--- src/rtl/fetch_unit.sv ---
// Instruction-fetch stage feeding the combinational decoder.
// Owns the program counter, drives a 1-cycle-latency synchronous instruction
// memory, presents one op per cycle and handles decoder redirects by flushing
// the sequentially fetched word as a single bubble.
module fetch_unit #(
  parameter logic [5:0]  START_PC  = 6'd0,
  parameter logic [15:0] BUBBLE_OP = 16'h0000
) (
  input  logic        i_clk,
  input  logic        i_rst_n,
  input  logic        i_start,
  input  logic        i_halt,
  input  logic        i_stall,
  input  logic        i_pc_we,
  input  logic [5:0]  i_pc_in,
  input  logic [15:0] i_imem_rdata,
  output logic [5:0]  o_imem_addr,
  output logic        o_imem_en,
  output logic [15:0] o_op,
  output logic        o_op_valid,
  output logic [5:0]  o_op_pc,
  output logic        o_running,
  output logic [15:0] o_issued_cnt
);

  typedef enum logic [1:0] {
    IDLE   = 2'd0,
    RUN    = 2'd1,
    HALTED = 2'd2
  } state_t;

  state_t      r_state;
  state_t      w_stateNext;
  logic [5:0]  r_pc;
  logic [5:0]  w_pcNext;
  logic        r_opValid;
  logic        w_opValidNext;
  logic [5:0]  r_opPc;
  logic [5:0]  w_opPcNext;
  logic [15:0] r_issuedCnt;
  logic        w_issue;
  logic        w_redirect;

  // An op issues only when it is real and the downstream is not busy;
  // a redirect is honoured only on such a cycle.
  assign w_issue    = r_opValid & ~i_stall;
  assign w_redirect = w_issue & i_pc_we;

  assign o_imem_addr  = r_pc;
  assign o_imem_en    = (r_state == RUN) & ~i_stall;
  assign o_op         = r_opValid ? i_imem_rdata : BUBBLE_OP;
  assign o_op_valid   = r_opValid;
  assign o_op_pc      = r_opPc;
  assign o_running    = (r_state == RUN);
  assign o_issued_cnt = r_issuedCnt;

  // State, pc and op tracking registers; reset returns everything at once.
  always_ff @(posedge i_clk or negedge i_rst_n) begin
    if (!i_rst_n) begin
      r_state   <= IDLE;
      r_pc      <= START_PC;
      r_opValid <= 1'b0;
      r_opPc    <= 6'd0;
    end else begin
      r_state   <= w_stateNext;
      r_pc      <= w_pcNext;
      r_opValid <= w_opValidNext;
      r_opPc    <= w_opPcNext;
    end
  end

  // Next-state logic: sequential fetch, stall hold, redirect flush and halt.
  always_comb begin
    w_stateNext   = r_state;
    w_pcNext      = r_pc;
    w_opValidNext = r_opValid;
    w_opPcNext    = r_opPc;
    case (r_state)
      IDLE, HALTED: begin
        w_opValidNext = 1'b0;
        if (i_start) begin
          w_stateNext = RUN;
        end
      end
      RUN: begin
        if (i_halt) begin
          // Current op may still issue; the in-flight fetch is dropped and
          // pc stays put so resuming refetches it.
          w_stateNext   = HALTED;
          w_opValidNext = 1'b0;
          if (w_redirect) begin
            w_pcNext = i_pc_in;
          end
        end else if (!i_stall) begin
          w_opPcNext = r_pc;
          if (w_redirect) begin
            w_pcNext      = i_pc_in;
            w_opValidNext = 1'b0;
          end else begin
            w_pcNext      = r_pc + 6'd1;
            w_opValidNext = 1'b1;
          end
        end
      end
      default: begin
        w_stateNext   = IDLE;
        w_opValidNext = 1'b0;
      end
    endcase
  end

  // Issued-instruction counter, wrapping naturally at 16 bits.
  always_ff @(posedge i_clk or negedge i_rst_n) begin
    if (!i_rst_n) begin
      r_issuedCnt <= 16'd0;
    end else if (w_issue) begin
      r_issuedCnt <= r_issuedCnt + 16'd1;
    end
  end

endmodule

--- config.mk ---
export PLATFORM = asap7
export DESIGN_NAME = fetch_unit
export DESIGN_NICKNAME = d
export VERILOG_FILES = /design/src/rtl/fetch_unit.sv
export SDC_FILE = /design/constraint.sdc
export NUM_CORES = 1
export LEC_CHECK = 0
export BUFFER_PORTS_ARGS = -buffer_cell BUFx2_ASAP7_75t_R
export CAP_MARGIN = 10
export CORE_MARGIN = 0.5
export CORE_UTILIZATION = 50
export CORNER = TC
export DETAILED_ROUTE_END_ITERATION = 16
export PLACE_DENSITY = 0.89
export SYNTH_ARGS = -nofsm -noshare
export SYNTH_HDL_FRONTEND = slang
export SYNTH_SLANG_ARGS = --single-unit
--- constraint.sdc ---
# times in ps, capacitances in fF
create_clock -name i_clk -period 380 [get_ports i_clk]
set_input_delay 38 -clock i_clk [delete_from_list [all_inputs] [get_ports i_clk]]
set_output_delay 38 -clock i_clk [all_outputs]
set_load 1 [all_outputs]
* Word-level counts from Yosys, hierarchy flattened *
Cells that the tools add are included.

operators by class
  reductions and logical operators = 5
  bitwise logic cells = 5
  mux-type cells = 12
  add/sub/neg operators = 2
  equality and inequality tests = 7

operators by type and width
  operator                                                               count
  6-bit 2-to-1 mux                                                       4
  16-bit by 1-bit adder with 16-bit output, second input constant        1
  16-bit 2-to-1 mux                                                      1
  6-bit by 1-bit adder with 6-bit output, second input constant          1
  2-bit != test, second input constant                                   3
  3-bit AND reduction                                                    2
  1-bit 2-to-1 mux                                                       4
  2-bit 2-to-1 mux                                                       2
  2-bit one-hot mux with 2 select lines                                  1
  1-bit bitwise AND                                                      3
  3-bit != test, second input constant                                   1
  2-bit by 1-bit equality test with 1-bit output, second input constant  1
  2-bit equality test, second input constant                             1
  2-bit zero test                                                        1
  2-bit by 1-bit != test with 1-bit output, second input constant        1
  1-bit NOT                                                              2
  2-bit AND reduction                                                    1
  2-bit OR reduction                                                     1

word-level totals
  output and inout bits = 47
  bits of input ports = 28
  logic and storage cells = 36
  bits in registers = 31

* Longest topological paths before layout *
Gate-level depths: netlist (run 1).

  depth in word-level cells = 7
  mapped depth = 7
  gate-level depth less buffers = 5

* Worst setup path before layout (run 1) *
Ideal clock, no wire load.

  path kind = register to register
  from = register r_opValid (netlist: o_op_valid)
  to = register r_issuedCnt[15] (netlist: o_issued_cnt[15])
  data arrival time = 297.9 ps
  required time = 355.4 ps
  setup time = 24.6 ps
  path buffers = 1
  stages on the path, launching flop included = 7
  path slack = 57.4 ps
  path through = DFFASRHQNx1 OR5x1 OR5x1 BUFx3 OR4x1 OR3x1 XNOR2x1

on the way
  longest elaborated chain between the ends = 1

RTL lines
  what                      RTL line  source
  start: declaration        36        logic r_opValid;
  start signal: assignment  67        r_opValid <= w_opValidNext;
  1-bit bitwise AND         46        assign w_issue = r_opValid & ~i_stall;
  end signal: assignment    117       r_issuedCnt <= r_issuedCnt + 16'd1;
  end: declaration          40        logic [15:0] r_issuedCnt;

Every way passes these cells.
A chain may end at the register's enable or synchronous reset.

* Worst setup path after layout (run 1) *
Ends and elaborated chain as after synthesis.

==> results of run 1 <==
worst reg2reg max path: cells and delay by family, from the launching register on:
kind / cells / stage delay (ps)
DFF: 1 / 74
and+or+nand+nor: 4 / 227
xor gates and xnor gates: 1 / 15
stage by stage:
step           cell area [um2]  setup WS (ps)  hold slack, ps
3_5_place_dp              32.4           47.9            63.4
2_1_floorplan             26.0           57.4            16.8
4_1_cts                   33.1           48.2            3.83
6_report                  33.1           49.1            4.73
3_3_place_gp              32.4           51.9            63.2
5_1_grt                   33.1           39.1            1.98
how the worst min path moves through the flow:
stage / startpoint / endpoint / cells after the start
floorplan: i_rst_n / o_imem_addr[0] / 0
global placement: i_pc_in[1] / o_imem_addr[1] / 3
detailed placement: i_pc_in[1] / o_imem_addr[1] / 3
CTS: i_pc_in[1] / o_imem_addr[1] / 3
global route: i_pc_in[1] / o_imem_addr[1] / 3
finish: i_pc_in[1] / o_imem_addr[1] / 3
cells in the mapped netlist:
| library cell | n |
|---|---|
| OR2x2 | 4 |
| XNOR2x1 | 1 |
| TIEHIx1 | 1 |
| OA31x2 | 1 |
| AND3x1 | 2 |
| BUFx2 | 7 |
| INVx1 | 37 |
| AND2x2 | 22 |
| OR3x1 | 14 |
| NAND2x1 | 1 |
| AOI21x1 | 3 |
| OR5x1 | 2 |
| AO22x1 | 1 |
| BUFx3 | 1 |
| AO31x2 | 1 |
| OAI22x1 | 1 |
| OAI21x1 | 10 |
| NOR2x1 | 3 |
| OA21x2 | 13 |
| AO21x1 | 5 |
| XNOR2x2 | 10 |
| OA22x2 | 1 |
| OA211x2 | 1 |
| DFFASRHQNx1 | 31 |
| OR4x1 | 4 |
power by group through the flow:
| stage | Sequential (uW) | Combinational [uW] | Clock [uW] |
|---|---|---|---|
| finish | 151 | 137 | 64.1 |
| CTS | 151 | 139 | 64.5 |
| detailed placement | 154 | 138 | 0 |
| floorplan | 148 | 96.1 | 0 |
| global placement | 153 | 137 | 0 |
| global route | 153 | 145 | 67.7 |
metal layers:
layer,vias to the layer above,track usage
M7,-,0
M6,0,0
M5,0,0.0304
M4,28,0.0587
M3,129,0.173
M2,959,0.179
M1,732,-
state kept, by name, indices dropped and copies added (netlist names):
| name | flops |
|---|---|
| o_issued_cnt | 16 |
| o_op_valid | 1 |
| r_state | 2 |
| o_imem_addr | 6 |
| o_op_pc | 6 |
layout make-up:
type / instances / area, um2
sequential: 31 / 11.8
tap: 50 / 1.46
multi-input combinational: 100 / 10.7
inverter: 37 / 1.62
tie: 31 / 1.36
timing repair buffer: 75 / 5.48
fill: 261 / 13.9
clock buffer: 7 / 0.744
cell families (layout without fill, tap and decap cells):
logic type                Yosys count  count (layout)  share of synthesized area
DFF                                31              31                      0.475
AOI/OAI and AO/OA                  37              37                      0.173
and+or+nand+nor                    52              52                      0.189
xor gates and xnor gates           11              11                     0.0719
buffers and inverters              45             119                     0.0896
other                               1              31                    0.00177
==> impl_results.md, run 1 <==
- Status: complete, no violations
- Final Core Density: 0.704
- Congestion Overflow GR: 0
- Worst setup SP type: register
- H-Tree Depth: 2
- Nets: 309
- Worst setup path end: o_issued_cnt[15]
- Worst-Skew Late Latency: between 40 and 50 ps
- Slew headroom: 0.574
- FF-to-FF Start: o_op_valid
- FF-to-FF path depth: 5
- Post-cts resize count: 0
- Chip height: 8.03 um
- Worst path bufs/invs: 0
- Critical Path RT: 412 ps
- Drt drc: 0
- CTS Buf Count: 5
- WL/cell: 1.31 um
- Die ar.: 64.5 um2
- Total power: 352 uW
- Final std cells w/o fill: about 330
- Dpl hpwl: 361 um
- Most common cell after layout, fill and taps aside: BUFx2
- Setup bufs post-CTS: 0
- Core Footprint: 47.0 um2
- Max clock buf depth: 2
- Setup repair after global routing missed its margin: false
- TritonCTS clock tree: done
- DR pass1 iterations: 2
- Clock share of power: 0.182
- CP arrival: 363 ps
- Peak Freq: 3020 MHz
- Initial Util: 0.526
- Routed length on M2: 158 um
- RR Endpoint: o_issued_cnt[15]
- Reg clk slew, reported paths: 28 ps
- Number of port buffers: 74
- Netlist Area Pre-Place: 24.7 um2
- Worst hold path type: input port to register
- Switching share of total power: 0.334
- Worst Tran Pin Value: 136 ps
- Die width: between 8 and 9 um
- Power share of the sequential group: 0.428
- RePlAce Congestion: roughly 0.56
- Crit-path cells: OR5x1, OR5x1, OR4x1, OR3x1, XNOR2x1
- Clk sinks: 31
- Top cells by area, synth: DFFASRHQNx1 (48%), AND2x2 (7.8%), INVx1 (6.5%)
- Count of boundary I/O pins: 75
- VDD IR-drop max: 2.50 mV
- Max cap viols: 0
- P_leak: 0.0231 uW
- Hold Fails Final Rpt: 0
- DR iter-0 viols: 3
- Vias/cell: 5.58
- YS warnings: 1
- Root Driver: BUFx2
- Most frequent cells in the layout: BUFx2 (79), INVx1 (37), DFFASRHQNx1 (31), TIEHIx1 (31), AND2x2 (22)
- Crit. End Element: register
- CP startpoint: o_op_valid
- Synth top area share: 0.475
- GRT Total Usage: 0.0895
- Stages on worst setup path: 5
- Critical path's top delay family: simple AND/OR/NAND/NOR gates
- Setup violators final: 0
- Vias: 1848
- First-pass GRT wire length: 747 um
- Largest net degree at the start of global routing: 32
- Hold buffers post-CTS: 0
- M4 routed WL: 60 um
- Detail Route M3 WL: ~200 um
- Number of cell rows: 25
- Vias in the first global route: between 1.5k and 2k
- R2R Setup Slk: 49 ps
- Most numerous cell on the critical path: OR5x1
- Slowest cell on crit path: DFFASRHQNx1
- Post-synthesis sequential area ratio: 0.475
- Psw: ~120 uW
- Distinct cells, synth: 25
- Placed Cells: 324
- Max Used Layer: M5
- Cell Pwr Density: 10600 nW/um2
- Combinational share of power: 0.390
- Synth Register Bits: 31
- Syn Area/Cell: 0.140 um2
- Final slew viol count: 0
- Inserted Diodes: 0
- Mapped Cells: 177
- Clk_skew: 4.42 ps
- Routed Antenna Nets: 0
- Critical path class: register to register
- Area leader, netlist: DFFASRHQNx1
- CP Max Fanout: 6
- Area grow syn2layout: 34.0%
- Minimum clock period: 331 ps
- Post-Route WL: around 440 um
- Max incr delay on CP: 74 ps
- Share of layout cells above drive strength 1: 0.480
- Pint: 235 uW
- Fin crit share: 0.871
- Final setup TNS: 0 ps
No activity file was read; power rests on OpenSTA's default activity.
==> run 2, diff against run 1 <==
CORE_ASPECT_RATIO = 0.5   (was default)
==> impl_results.md, run 2 (synthesis results as in run 1) <==
- Final setup TNS: 0 ps (unchanged)
- Most numerous cell on the critical path: OR5x1 (unchanged)
- Setup bufs post-CTS: 0 (unchanged)
- Chip height: 5.97 um (was 8.03 um)
- P_leak: 0.0233 uW (was 0.0231 uW)
- DR iter-0 viols: 13 (was 3)
- Crit. End Element: register (unchanged)
- Slew headroom: 0.575 (was 0.574)
- Vias: 1883 (was 1848)
- VDD IR-drop max: 4.03 mV (was 2.50 mV)
- Critical path class: register to register (unchanged)
- Post-cts resize count: 0 (unchanged)
- Critical Path RT: 413 ps (was 412 ps)
- R2R Setup Slk: 44 ps (was 49 ps)
- Largest net degree at the start of global routing: 32 (unchanged)
- RePlAce Congestion: 0.573 (was 0.559)
- Peak Freq: 2980 MHz (was 3020 MHz)
- Count of boundary I/O pins: 75 (unchanged)
- Nets: 310 (was 309)
- CP arrival: 369 ps (was 363 ps)
- Crit-path cells: OR5x1, OR5x1, OR4x1, OR3x1, XNOR2x1 (unchanged)
- TritonCTS clock tree: done (unchanged)
- WL/cell: 1.40 um (was 1.31 um)
- DP Worst Slack: 47.4 ps (was 47.9 ps)
- Max reg flops: 16 (unchanged)
- Max cap viols: 0 (unchanged)
- Setup repair after global routing missed its margin: false (unchanged)
- CTS Buf Count: 5 (unchanged)
- Root Driver: BUFx2 (unchanged)
- Routed length on M2: 146 um (was 158 um)
- Inserted Diodes: 0 (unchanged)
- Final worst setup slack: 44.0 ps (was 49.1 ps)
- Die width: 10.9 um (was 8.03 um)
- Final slew viol count: 0 (unchanged)
- Share of layout cells above drive strength 1: 0.484 (was 0.480)
- Cell Pwr Density: 10900 nW/um2 (was 10600 nW/um2)
- CP startpoint: o_op_valid (unchanged)
- Vias in the first global route: 1893 (was 1857)
- Die ar.: 65.4 um2 (was 64.5 um2)
- FF-to-FF Start: o_op_valid (unchanged)
- Max incr delay on CP: 75 ps (was 74 ps)
- Max clock buf depth: 2 (unchanged)
- Worst setup SP type: register (unchanged)
- Vias/cell: 5.90 (was 5.58)
- Fin crit share: 0.884 (was 0.871)
- Minimum clock period: 336 ps (was 331 ps)
- First-pass GRT wire length: 756 um (was 747 um)
- CP Max Fanout: 6 (unchanged)
- Worst-Skew Late Latency: 51 ps (was 50 ps)
- GRT Total Usage: 0.0897 (was 0.0895)
- Hold Fails Final Rpt: 0 (unchanged)
- Slowest cell on crit path: DFFASRHQNx1 (unchanged)
- Dpl hpwl: 359 um (was 361 um)
- Clk_skew: 4.56 ps (was 4.42 ps)
- RR Endpoint: o_issued_cnt[15] (unchanged)
- Routed Antenna Nets: 0 (unchanged)
- Number of cell rows: 18 (was 25)
- M4 routed WL: 57 um (was 60 um)
- Final Core Density: 0.684 (was 0.704)
- Area grow syn2layout: 32.9% (was 34.0%)
- FF-to-FF path depth: 5 (unchanged)
- Congestion Overflow GR: 0 (unchanged)
- Core Footprint: 48.0 um2 (was 47.0 um2)
- Clk sinks: 31 (unchanged)
- Reg clk slew, reported paths: 30 ps (was 28 ps)
- Initial Util: 0.515 (was 0.526)
- Detail Route M3 WL: 211 um (was 199 um)
- Most frequent cells in the layout: BUFx2 (80), INVx1 (37), DFFASRHQNx1 (31), TIEHIx1 (31), AND2x2 (22) (was BUFx2 (79), INVx1 (37), DFFASRHQNx1 (31), TIEHIx1 (31), AND2x2 (22))
- Worst Tran Pin Value: 136 ps (about the same)
- H-Tree Depth: 2 (unchanged)
- Drt drc: 0 (unchanged)
- Most common cell after layout, fill and taps aside: BUFx2 (unchanged)
- Number of port buffers: 74 (unchanged)
- Status: complete, no violations (unchanged)
- Setup violators final: 0 (unchanged)
- DR pass1 iterations: 4 (was 2)
- Post-Route WL: 447 um (was 435 um)
- Worst hold path type: input port to async pin (was input port to register)
-- run 2: cell count changes in the layout (fill, tap and decap cells not counted) --
| cell | before | now |
|---|---|---|
| INVx3 | 0 | 1 |
| BUFx2 | 79 | 80 |
-- run 2: repair_timing --
item,in CTS,in global routing
setup endpoints to repair,0,0
hold buffers,0,1
endpoints found under the hold margin,0,1
-- run 2: worst max-delay path, delay by kind of cell, from the launching register on --
kind	cells	cell delay (ps)
xor+xnor	1	14
flops	1	75
simple gates	4	228
-- run 2: worst max-delay path by stage --
stage	slack (ps)	to	cells after the start
after floorplan	57	o_issued_cnt[15]	6
after global placement	51	o_issued_cnt[15]	5
after detailed placement	47	o_issued_cnt[15]	5
after CTS	45	o_issued_cnt[15]	5
after global routing	39	o_issued_cnt[15]	5
final	44	o_issued_cnt[15]	5
-- run 2: metal layers --
metal / vias up / GRT usage / part of all wire
M1: 736 / - / -
M2: 937 / 0.177 / 0.33
M3: 159 / 0.176 / 0.47
M4: 51 / 0.0393 / 0.13
M5: 0 / 0.0523 / 0.072
M6: 0 / 0 / 0
M7: - / 0 / 0
-- run 2: cell type report --
class / instances / area (um2)
sequential: 31 / 11.8
fill: 250 / 15.2
clock buffer: 7 / 0.744
tie: 31 / 1.36
clock inverter: 1 / 0.0729
inverter: 37 / 1.62
timing repair buffer: 76 / 5.55
multi-input combinational: 100 / 10.7
tap: 36 / 1.05
-- run 2: power by group --
group          switching [uW]  internal [uW]
logic                    65.0           73.5
registers                22.9            128
clock network            33.7           34.2
-- run 2: per-stage QoR --
step | instances | hold slack, ps | instance area, um2 | power (uW)
floorplan | 207 | 16.8 | 26.0 | 244
global placement | 310 | 62.9 | 32.0 | 289
detailed placement | 310 | 63.5 | 32.0 | 292
CTS | 318 | 2.57 | 32.8 | 358
global route | 319 | 2.03 | 32.9 | 370
finish | 319 | 4.29 | 32.9 | 357
